==> config.mk <==
export PLATFORM = ihp-sg13g2
export DESIGN_NAME = mem_arb
export DESIGN_NICKNAME = d
export VERILOG_FILES = /design/src/rtl/mem_arb.sv
export SDC_FILE = /design/constraint.sdc
export NUM_CORES = 1
export LEC_CHECK = 0
export ABC_AREA = 0
export BUFFER_PORTS_ARGS = -buffer_cell sg13g2_buf_2
export CAP_MARGIN = 20
export CORE_MARGIN = 22
export CORE_UTILIZATION = 29
export DETAILED_ROUTE_END_ITERATION = 8
export HOLD_SLACK_MARGIN = 0.08
export PLACE_DENSITY_LB_ADDON = 0.2
export SLEW_MARGIN = 20
export SYNTH_ARGS = -nofsm -noshare
export SYNTH_HDL_FRONTEND = slang
export SYNTH_SLANG_ARGS = --single-unit
==> constraint.sdc <==
create_clock -name clk -period 2.65 [get_ports clk]
set_clock_uncertainty 0.05 [all_clocks]
set_input_delay 0.265 -clock clk [delete_from_list [all_inputs] [get_ports clk]]
set_output_delay 0.265 -clock clk [all_outputs]
set_load 0.02 [all_outputs]
==> src/rtl/mem_arb.sv <==
// ---------------------------------------------------------------------------
// mem_arb -- two-master arbiter in front of a single-port synchronous SRAM.
//
// An instruction-fetch port and a data load/store port share one SRAM with
// one-cycle read latency. Grants are combinational from the current requests
// and the registered arbitration state. Data wins on contention, except when
// it has already won STARVE_MAX contended cycles in a row. In that case the
// instruction side is forced through so fetch cannot starve. Every accept
// records a registered owner tag. One cycle later the tag routes the SRAM
// read data (or a write completion) back to the requester that was accepted.
//
// Parameters
//   AW          shared memory word-address width
//   STARVE_MAX  contended data grants allowed in a row before instruction wins
//
// Ports
//   clk                 sole clock, rising edge
//   rst                 asynchronous reset, active low
//   arb_i_ireq/iaddr    instruction read request, byte address
//   arb_o_igrant        instruction request accepted this cycle
//   arb_o_irvalid/irdata instruction read data, one cycle after accept
//   arb_i_dreq/daddr    data request, byte address
//   arb_i_dwmask/dwdata byte write mask (0 = read), write data
//   arb_o_dgrant        data request accepted this cycle
//   arb_o_drvalid/drdata data completion (read data, or 0 for a write)
//   arb_o_mem_*         SRAM enable, word address, byte mask, write data
//   arb_i_mem_rdata     SRAM read data (valid the cycle after enable)
//   arb_o_halt          fetch stall: instruction requesting but not granted
//   arb_o_conflict_cnt  count of contended cycles
//
// Build option
//   MEM_ARB_PERF_EN     when defined, arb_o_conflict_cnt counts every cycle
//                       in which both requests are high. When undefined, it
//                       is tied to zero and no counter exists.
// ---------------------------------------------------------------------------
module mem_arb #(
    parameter int AW         = 12,
    parameter int STARVE_MAX = 4
) (
    input  logic          clk,
    input  logic          rst,
    input  logic          arb_i_ireq,
    input  logic [31:0]   arb_i_iaddr,
    output logic          arb_o_igrant,
    output logic          arb_o_irvalid,
    output logic [31:0]   arb_o_irdata,
    input  logic          arb_i_dreq,
    input  logic [31:0]   arb_i_daddr,
    input  logic [3:0]    arb_i_dwmask,
    input  logic [31:0]   arb_i_dwdata,
    output logic          arb_o_dgrant,
    output logic          arb_o_drvalid,
    output logic [31:0]   arb_o_drdata,
    output logic          arb_o_mem_en,
    output logic [AW-1:0] arb_o_mem_addr,
    output logic [3:0]    arb_o_mem_wmask,
    output logic [31:0]   arb_o_mem_wdata,
    input  logic [31:0]   arb_i_mem_rdata,
    output logic          arb_o_halt,
    output logic [31:0]   arb_o_conflict_cnt
);

    localparam int SW = (STARVE_MAX < 1) ? 1 : $clog2(STARVE_MAX + 1);
    localparam logic [SW-1:0] STREAK_MAX = SW'(STARVE_MAX);

    typedef enum logic [1:0] {
        OWN_NONE = 2'd0,
        OWN_I    = 2'd1,
        OWN_DRD  = 2'd2,
        OWN_DWR  = 2'd3
    } owner_t;

    owner_t        r_owner_p1;
    owner_t        w_owner_nxt;
    logic [SW-1:0] r_streak;
    logic [SW-1:0] w_streak_nxt;
    logic          w_contend;
    logic          w_starve;
    logic          w_igrant;
    logic          w_dgrant;

    // ---- p0: arbitration, combinational from requests and streak ----
    // While rst is low, every output stays at zero. This includes the
    // outputs that follow the request inputs combinationally, so the grant
    // terms are qualified with rst.
    always_comb begin
        w_contend = arb_i_ireq & arb_i_dreq;
        w_starve  = (r_streak == STREAK_MAX);
        w_igrant  = rst & arb_i_ireq & (~arb_i_dreq | w_starve);
        w_dgrant  = rst & arb_i_dreq & ~w_igrant;
    end

    always_comb begin
        w_owner_nxt  = OWN_NONE;
        w_streak_nxt = r_streak;

        if (w_igrant) begin
            w_owner_nxt = OWN_I;
        end else if (w_dgrant) begin
            w_owner_nxt = (arb_i_dwmask == 4'b0000) ? OWN_DRD : OWN_DWR;
        end

        // The streak counts only contended data wins. Any cycle in which
        // fetch is idle or served clears it.
        if (!arb_i_ireq || w_igrant) begin
            w_streak_nxt = '0;
        end else if (w_dgrant && w_contend && !w_starve) begin
            w_streak_nxt = r_streak + SW'(1);
        end
    end

    always_ff @(posedge clk or negedge rst) begin
        if (!rst) begin
            r_owner_p1 <= OWN_NONE;
            r_streak   <= '0;
        end else begin
            r_owner_p1 <= w_owner_nxt;
            r_streak   <= w_streak_nxt;
        end
    end

    assign arb_o_igrant    = w_igrant;
    assign arb_o_dgrant    = w_dgrant;
    assign arb_o_mem_en    = w_igrant | w_dgrant;
    assign arb_o_mem_addr  = w_dgrant ? arb_i_daddr[AW+1:2] :
                             (w_igrant ? arb_i_iaddr[AW+1:2] : '0);
    assign arb_o_mem_wmask = w_dgrant ? arb_i_dwmask : 4'b0000;
    assign arb_o_mem_wdata = rst ? arb_i_dwdata : 32'h0;
    assign arb_o_halt      = rst & arb_i_ireq & ~w_igrant;

    // ---- p1: completion routed by the owner tag of the previous accept ----
    assign arb_o_irvalid = (r_owner_p1 == OWN_I);
    assign arb_o_irdata  = (r_owner_p1 == OWN_I) ? arb_i_mem_rdata : 32'h0;
    assign arb_o_drvalid = (r_owner_p1 == OWN_DRD) || (r_owner_p1 == OWN_DWR);
    assign arb_o_drdata  = (r_owner_p1 == OWN_DRD) ? arb_i_mem_rdata : 32'h0;

`ifdef MEM_ARB_PERF_EN
    logic [31:0] r_conflict_cnt;

    // Counts contended cycles whether or not a grant occurs. The counter
    // wraps naturally at 32 bits.
    always_ff @(posedge clk or negedge rst) begin
        if (!rst) begin
            r_conflict_cnt <= 32'h0;
        end else if (w_contend) begin
            r_conflict_cnt <= r_conflict_cnt + 32'h1;
        end
    end

    assign arb_o_conflict_cnt = r_conflict_cnt;
`else
    assign arb_o_conflict_cnt = 32'h0;
`endif

    // The byte offset and the address bits above the SRAM range are
    // intentionally ignored.
    logic w_unused_addr;
    assign w_unused_addr = ^{arb_i_iaddr[31:AW+2], arb_i_iaddr[1:0],
                             arb_i_daddr[31:AW+2], arb_i_daddr[1:0]};

endmodule

# Word level (Yosys, flattened, before mapping)
# Cells that the tools add are included.
# W data, S select, Z words.
dict set report totals {
  reg_bits 5
  inputBits 136
  out_inout_bits 150
  wordCells 36
}
dict set report op_classes {
  add_sub_neg 1
  eq_ne 4
  muxes 11
  n_bitwise 10
  reduce_logical 8
}
# cell n
set op_table {}
lappend op_table {{$mux W32} 3}
lappend op_table {{$mux W12} 2}
lappend op_table {{$and A1 B1 Y1} 6}
lappend op_table {{$mux W3} 2}
lappend op_table {{$eq A2 B2 Y1 const B} 2}
lappend op_table {{$logic_not A4 Y1} 1}
lappend op_table {{$mux W2} 2}
lappend op_table {{$mux W4} 1}
lappend op_table {{$add A3 B1 Y3 const B} 1}
lappend op_table {{$eq A3 B3 Y1 const B} 1}
lappend op_table {{$eq A2 B1 Y1 const B} 1}
lappend op_table {{$logic_and A1 B1 Y1} 2}
lappend op_table {{$logic_not A1 Y1} 2}
lappend op_table {{$logic_or A1 B1 Y1} 2}
lappend op_table {{$not A1 Y1} 2}
lappend op_table {{$or A1 B1 Y1} 2}
lappend op_table {{$reduce_bool A2 Y1} 1}
lappend op_table {{$mux W1} 1}

# Longest topological paths before layout
# Gate-level depths: netlist of run 1.
dict set report depth {
  depth_word 9
  ltp_mapped 6
  depth_no_buf 4
}

# Worst setup path before layout of run 1
# Ideal clock, no wire load.
dict set report synth_path {
  path_type {register to output}
  from {register r_streak[1]}
  to {output port arb_o_mem_addr[10]}
  arrival_time_ps 866
  required_ps 2335
  slack_ps 1469
  stages_incl_launch_ff 7
  path_buffers 2
  path_cell_list {dfrbpq_1 > nand2b_2 > o21ai_1 > nand3_1 > buf_4 > buf_16 > o21ai_1}
}
dict set report synth_between {
  elab_chain_len 6
  elab_cells_between_ends 7
  classes_between {1 x eq/ne; 2 x mux; 4 x bitwise}
}
# item line_no
set synth_lines {}
lappend synth_lines {{start, declared} 75} ;# logic [SW-1:0] r_streak;
lappend synth_lines {{start signal, assigned} 118} ;# r_streak <= w_streak_nxt;
lappend synth_lines {{$eq A3 B3 Y1 (*)} 88} ;# w_starve = (r_streak == STREAK_MAX);
lappend synth_lines {{$or A1 B1 Y1 (*)} 89} ;# w_igrant = rst & arb_i_ireq & (~arb_i_dreq | w_starve);
lappend synth_lines {{$and A1 B1 Y1 (*)} 89}
lappend synth_lines {{$not A1 Y1} 90} ;# w_dgrant = rst & arb_i_dreq & ~w_igrant;
lappend synth_lines {{$and A1 B1 Y1} 90}
lappend synth_lines {{$mux W12 (*)} 125} ;# assign arb_o_mem_addr = w_dgrant ? arb_i_daddr[AW+1:2] :
lappend synth_lines {{end, declared} 55} ;# output logic [AW-1:0] arb_o_mem_addr,
# Every way passes the cells marked *; elsewhere a longest branch is shown, timed or not.

# Worst setup path in the final report of run 1
dict set report layout_path {
  from {register r_owner_p1[0]}
  to {output port arb_o_irdata[2]}
}
dict set report layout_between {
  elab_chain_len 2
}
# item line_no
set layout_lines {}
lappend layout_lines {{start, declared} 73} ;# owner_t r_owner_p1;
lappend layout_lines {{start signal, assigned} 117} ;# r_owner_p1 <= w_owner_nxt;
lappend layout_lines {{$eq A2 B1 Y1} 133} ;# assign arb_o_irdata = (r_owner_p1 == OWN_I) ? arb_i_mem_rdata : 32'h0;
lappend layout_lines {{$mux W32} 133}
lappend layout_lines {{end, declared} 46} ;# output logic [31:0] arb_o_irdata,
# No other way between the ends.

==> results.yml, run 1 <==
run_status:
  status: "finished clean"
global_route:
  grt_usage_pct: 8.567
  grt_pass1_wl_mm: 15.08
  grt_start_max_net_pins: 9
  grt_pass1_vias: 1839
  antenna_found_initial: 0
  overflow: 0
floorplanning:
  design.core.area_um2: 7025
  die_y_um: 129.0
  start_util_pct: 29.83
  ios: 286
  rows: 22
  dieArea_um2: 16640
  taps: 0
  die_w_um: 129.0
yosys:
  synth.avg_cell_area_um2: 9.440
  ys.warnings.count: 1
  yosysSeqAreaShare_pct: 11.69
  synthCells: 222
  synthesis.area_um2: 2096
  synth_cell_types: 22
  yosysTopAreaCell: "and2_1"
  post-synth-top-area-fraction_pct: 43.29
  ys_ff_latch: 5
  synth_area_leaders: "and2_1 (43%), buf_1 (15%), dfrbpq_1 (12%)"
placement:
  numPortBuffers: 213
  place.gp.congestion: 0.6151
  dp_hpwl_mm: 10.45
timing:
  slew_headroom_pct: 89.46
  drv_fanout: 0
  finalSetupTns_ps: 0
  finalSetupViolations: 0
  rsz0062_at_grt: "false"
  slew_viol_final: 0
  min_period_over_period_pct: 62.58
  hold_slack_ps: 275.8
  clock.fmax_mhz: 603.0
  worst_pin_slew_ps: 264.3
  hold_viol_final: 0
  period_needed_ps: 1658
drt:
  vias: 1844
  drc_errors: 0
  viasPerCell: 4.181
  drt_iter0_markers: 58
  wl_metal4_um: 36
  drt-metal2-wl_mm: 6.186
  drt-total-wl_mm: 11.26
  wl_per_cell_um: 25.52
  drtAntennaViolNets: 0
  drt_pass1_iterations: 4
  wl_metal3_mm: 5.032
clock_tree:
  ctsResizeCount: 0
  clock_latency_ps: 160
  cts.sinks: 5
  cts_buffers: 3
  clk_pin_slew_ps: 30
  cts_tree: "done"
  ctsHoldBuffers: 0
  root_buffer: "buf_4"
  cts_buffer_depth: 2
  cts_max_level: 1
  cts_setup_buffers: 0
cells_and_area:
  nFillCells: 432
  final_layout_size_suffix_gt1_share_pct: 49.43
  multiInputGateArea_um2: 1364
  final-seq-area_um2: 244.9
  nets: 578
  num_antenna_cells: 0
  areaGrowthSynthToFinish_pct: 92.99
power_and_ir_drop:
  p_leak_nw: 211.7
  intPower_mw: 0.2566
  power_frac_comb_pct: 60.0
  clockPowerShare_pct: 14.5
  p_seq_share_pct: 25.5
  switchingPower_mw: 0.1646
  power_switching_share_pct: 39.06
  peakVddDrop_uv: 2377
  p_per_area_nw_per_um2: 104.2
setup_path:
  cp.required_ps: 2340
  worst_ep_arrival_time_ps: 1340
  cp_max_fo: 8
  cp-end-kind: "output pin"
  crit_start: "r_owner_p1[0]$_DFF_PN0_"
  critPathKind: "reg2out"
  rr_startpoint: "r_streak[1]$_DFFE_PN0P_"
  start_kind: "flip-flop"
worst_hold_path:
  hp-class: "in2reg"
  hp-start: "arb_i_ireq"
flow_run:
  cap_viol_max_count: 0
[final cells by class]
cell class	instances	area share (%)
repair buffers	230	50.83
multi-input cells	152	33.74
flip-flops and latches	5	6.057
tie cells	32	5.742
inverters	18	2.423
clock buffers	3	1.077
clock inverters	1	0.1346
[placed cells by master (no fill, tap or decap)]
cell type	count
a21oi_1	3
nand3b_1	1
nand2b_1	1
nand3_1	1
nor2b_1	4
tielo	32
nand2_1	16
dfrbpq_1	5
nand4_1	1
and2_1	100
nor2_1	3
o21ai_1	17
nor4_1	1
buf_4	3
a21oi_2	1
buf_2	213
nor3_1	1
a22oi_1	1
inv_1	19
nand2b_2	1
buf_1	17
[flip-flops by register name, summed over array words and instances (netlist names)]
register,count
r_streak,3
r_owner_p1,2
[final timing paths]
kind | depth (start not counted) | slack [ps] | end
max | 6 | 990 | arb_o_irdata[2]
min | 3 | 280 | r_streak[0]$_DFFE_PN0P_
max reg2reg | 4 | 1670 | r_owner_p1[0]$_DFF_PN0_
min reg2reg | 2 | 310 | r_streak[2]$_DFFE_PN0P_
max in group asynchronous | 3 | 1910 | r_streak[2]$_DFFE_PN0P_
min in group asynchronous | 3 | 620 | r_streak[0]$_DFFE_PN0P_
[critical path, stage by stage, from the launching register on]
cell and delay [ps]:
dfrbpq_1 180, nor2b_1 230, buf_1 210, buf_1 170, buf_1 180, and2_1 120, buf_2 100
[Yosys cell counts]
cell        n
and2_1    100
buf_1      43
inv_1      18
o21ai_1    17
nand2_1    16
dfrbpq_1    5
nor2b_1     4
a21oi_1     3
nor2_1      3
a21oi_2     1
a22oi_1     1
buf_16      1
buf_2       1
buf_4       1
nand2b_1    1
nand2b_2    1
nand3_1     1
nand3b_1    1
nand4_1     1
nor3_1      1
nor4_1      1
tielo       1
[cell families (layout without fill, tap and decap cells)]
family / after synthesis / count (layout) / synth area share (%)
AO/OA/AOI/OAI: 22 / 22 / 9.869
buffers and inverters: 64 / 252 / 22.86
flip-flops: 5 / 5 / 11.69
other: 1 / 32 / 0.3463
AND/OR/NAND/NOR: 130 / 130 / 55.24
[power groups by stage]
stage / Combinational (mW) / Clock (mW) / Sequential, mW
after floorplan: 0.137 / 0 / 0.108
after CTS: 0.251 / 0.0629 / 0.107
after global routing: 0.271 / 0.0664 / 0.108
after detailed placement: 0.250 / 0 / 0.108
final: 0.253 / 0.0612 / 0.107
after global placement: 0.248 / 0 / 0.108
[metrics by stage]
stage / power (mW) / std cells / setup WS (ps) / cell area [um^2] / util [%]
floorplan: 0.2453 / 253 / 1469 / 2321 / -
global placement: 0.3561 / 437 / 1161 / 3995 / 56.87
detailed placement: 0.3586 / 437 / 1142 / 3995 / 56.87
CTS: 0.4213 / 441 / 962.9 / 4044 / 57.57
global route: 0.4454 / 441 / 831.9 / 4044 / 57.57
finish: 0.4213 / 441 / 991.6 / 4044 / 57.57
[per-layer routing]
layer / global-route usage, % / share of wire (%) / vias up
Metal1: - / - / 1043
Metal2: 22.26 / 55 / 793
Metal5: 0 / 0 / -
Metal4: 0 / 0.32 / 0
Metal3: 13.16 / 45 / 8
(Power assumes the default switching activity.)
==> run 2, diff against run 1 <==
--- a/config.mk
+++ b/config.mk
@@ -9,7 +9,7 @@
 export BUFFER_PORTS_ARGS = -buffer_cell sg13g2_buf_2
 export CAP_MARGIN = 20
 export CORE_MARGIN = 22
-export CORE_UTILIZATION = 29
+export CORE_UTILIZATION = 24
 export DETAILED_ROUTE_END_ITERATION = 8
 export HOLD_SLACK_MARGIN = 0.08
 export PLACE_DENSITY_LB_ADDON = 0.2
==> constraint.sdc (replaced) <==
create_clock -name clk -period 1.35 [get_ports clk]
set_clock_uncertainty 0.05 [all_clocks]
set_input_delay 0.135 -clock clk [delete_from_list [all_inputs] [get_ports clk]]
set_output_delay 0.135 -clock clk [all_outputs]
set_load 0.02 [all_outputs]
==> run 2 against run 1 <==
Sequential share of layout area down 0.079 points. Final area up 2.1%. Sequential cell count unchanged. Via count up 2.5%. Clock-buffer cell count unchanged. Clock power up 99%. Combinational power up 98%.
==> results.yml, run 2 (synthesized netlist as in run 1, its figures left out) <==
power_and_ir_drop:
  p_per_area_nw_per_um2: 202.1
  power_switching_share_pct: 39.02
  intPower_mw: 0.5084
  peakVddDrop_uv: 1894
  p_seq_share_pct: 25.3
  clockPowerShare_pct: 14.6
  switchingPower_mw: 0.3255
  power_frac_comb_pct: 60.1
  p_leak_nw: 291.8
timing:
  slew_headroom_pct: 89.56
  min_period_over_period_pct: 95.23
  hold_viol_final: 0
  finalSetupViolations: 0
  drv_fanout: 0
  slew_viol_final: 0
  finalSetupTns_ps: 0
  rsz0062_at_grt: "true"
  hold_slack_ps: 149.2
  clock.fmax_mhz: 777.8
  worst_pin_slew_ps: 261.7
  period_needed_ps: 1286
drt:
  drt_pass1_iterations: 4
  vias: 1890
  drt-total-wl_mm: 11.39
  drtAntennaViolNets: 0
  viasPerCell: 4.191
  drt_iter0_markers: 74
  wl_per_cell_um: 25.24
  drc_errors: 0
cells_and_area:
  final_layout_size_suffix_gt1_share_pct: 49.00
  top_register: "r_streak"
  num_antenna_cells: 0
  design_area_um2: 4128
  instances_no_fill: 451
  fin_util_pct: 48.86
  largest_reg_flops: 3
  multiInputGateArea_um2: 1364
  final-seq-area_um2: 246.8
  nFillCells: 564
  final_cell_mix: "buf_2 (214), and2_1 (100), tielo (32), buf_1 (25), inv_1 (19)"
  mostFrequentLayoutCell: "buf_2"
  areaGrowthSynthToFinish_pct: 96.97
  nets: 588
  reg_top3: "r_streak (3), r_owner_p1 (2)"
floorplanning:
  design.core.area_um2: 8448
  start_util_pct: 24.81
  rows: 24
  ios: 286
  die_w_um: 137.4
  die_y_um: 137.4
  taps: 0
  dieArea_um2: 18890
global_route:
  grt_pass1_wl_mm: 15.72
  overflow: 0
  grt_start_max_net_pins: 9
  grt_usage_pct: 7.736
  grt_pass1_vias: 1874
  antenna_found_initial: 0
clock_tree:
  cts.sinks: 5
  root_buffer: "buf_4"
  clk_pin_slew_ps: 30
  cts_buffer_depth: 2
  cts_buffers: 3
  cts_tree: "done"
  clock_latency_ps: 160
  cts_max_level: 1
placement:
  dp_hpwl_mm: 10.52
  place.gp.congestion: 0.6265
  placedCellCount: 441
  numPortBuffers: 213
  placed_area_um2: 4024
setup_path:
  path_buf_inv: 2
  cp.required_ps: 1160
  cp_max_fo: 5
  crit_slowest_cell: "dfrbpq_2"
  slowest_delay_ps: 200
  cp-end-kind: "output pin"
  start_kind: "flip-flop"
  critPathTopFamily: "simple AND/OR/NAND/NOR gates"
  critPathKind: "reg2out"
  worst_ep_arrival_time_ps: 1100
  crit_chain: "nand2b_2, o21ai_1, nand3_1, buf_2, o21ai_1, buf_2"
flow_run:
  cap_viol_max_count: 0
worst_hold_path:
  hp-class: "in2reg"
run_status:
  status: "finished clean"
-- run 2: layout make-up --
cell class              count  share of cell area, %
multi-input cells         152                  33.05
repair buffers            240                  51.78
clock buffers               3                  1.055
clock inverters             1                 0.1319
tie cells                  32                  5.626
inverters                  18                  2.374
flip-flops and latches      5                  5.978
-- run 2: layer usage --
metal / up-vias / track usage (%) / wire length (um)
Metal2: 810 / 20.48 / 6487
Metal5: - / 0 / 0
Metal3: 18 / 11.58 / 4827
Metal1: 1062 / - / -
Metal4: 0 / 0 / 70
-- run 2: power groups by stage --
stage	sequential (mW)	clock, mW	combinational (mW)
after floorplan	0.213	0	0.269
after global placement	0.212	0	0.491
after detailed placement	0.213	0	0.495
after CTS	0.211	0.122	0.497
after global routing	0.212	0.131	0.538
final	0.211	0.122	0.501
-- run 2: metrics by stage --
step / setup WS [ps] / power (mW)
3_5_place_dp: 137.0 / 0.7074
6_report: 64.35 / 0.8342
2_1_floorplan: 298.8 / 0.4816
4_1_cts: 8.053 / 0.8301
3_3_place_gp: 162.5 / 0.7033
5_1_grt: -14.73 / 0.8807
-- run 2: path summary, 6_finish.rpt --
check / start / end / cells past startpoint / slack [ps]
setup / recovery: r_streak[1]$_DFFE_PN0P_ / arb_o_mem_addr[8] / 6 / 60
hold / removal: arb_i_dwmask[3] / r_owner_p1[0]$_DFF_PN0_ / 3 / 150
setup reg to reg: r_streak[1]$_DFFE_PN0P_ / r_owner_p1[0]$_DFF_PN0_ / 6 / 350
hold reg to reg: r_streak[2]$_DFFE_PN0P_ / r_streak[2]$_DFFE_PN0P_ / 2 / 290
max in group asynchronous: rst / r_owner_p1[0]$_DFF_PN0_ / 3 / 750
min in group asynchronous: rst / r_streak[0]$_DFFE_PN0P_ / 3 / 450
-- run 2: timing repair --
item                       in CTS  in global routing
hold buffers                    0                  0
pin swaps                       1                  2
setup endpoints to repair       8                 11
setup buffers                   0                  6
gates cloned                    0                  0
resized for setup               3                  1
-- run 2: worst min-delay path, delay by kind of cell --
family	cells	cell delay (ps)
compound gates	1	70
buf+inv	1	60
simple gates	1	40
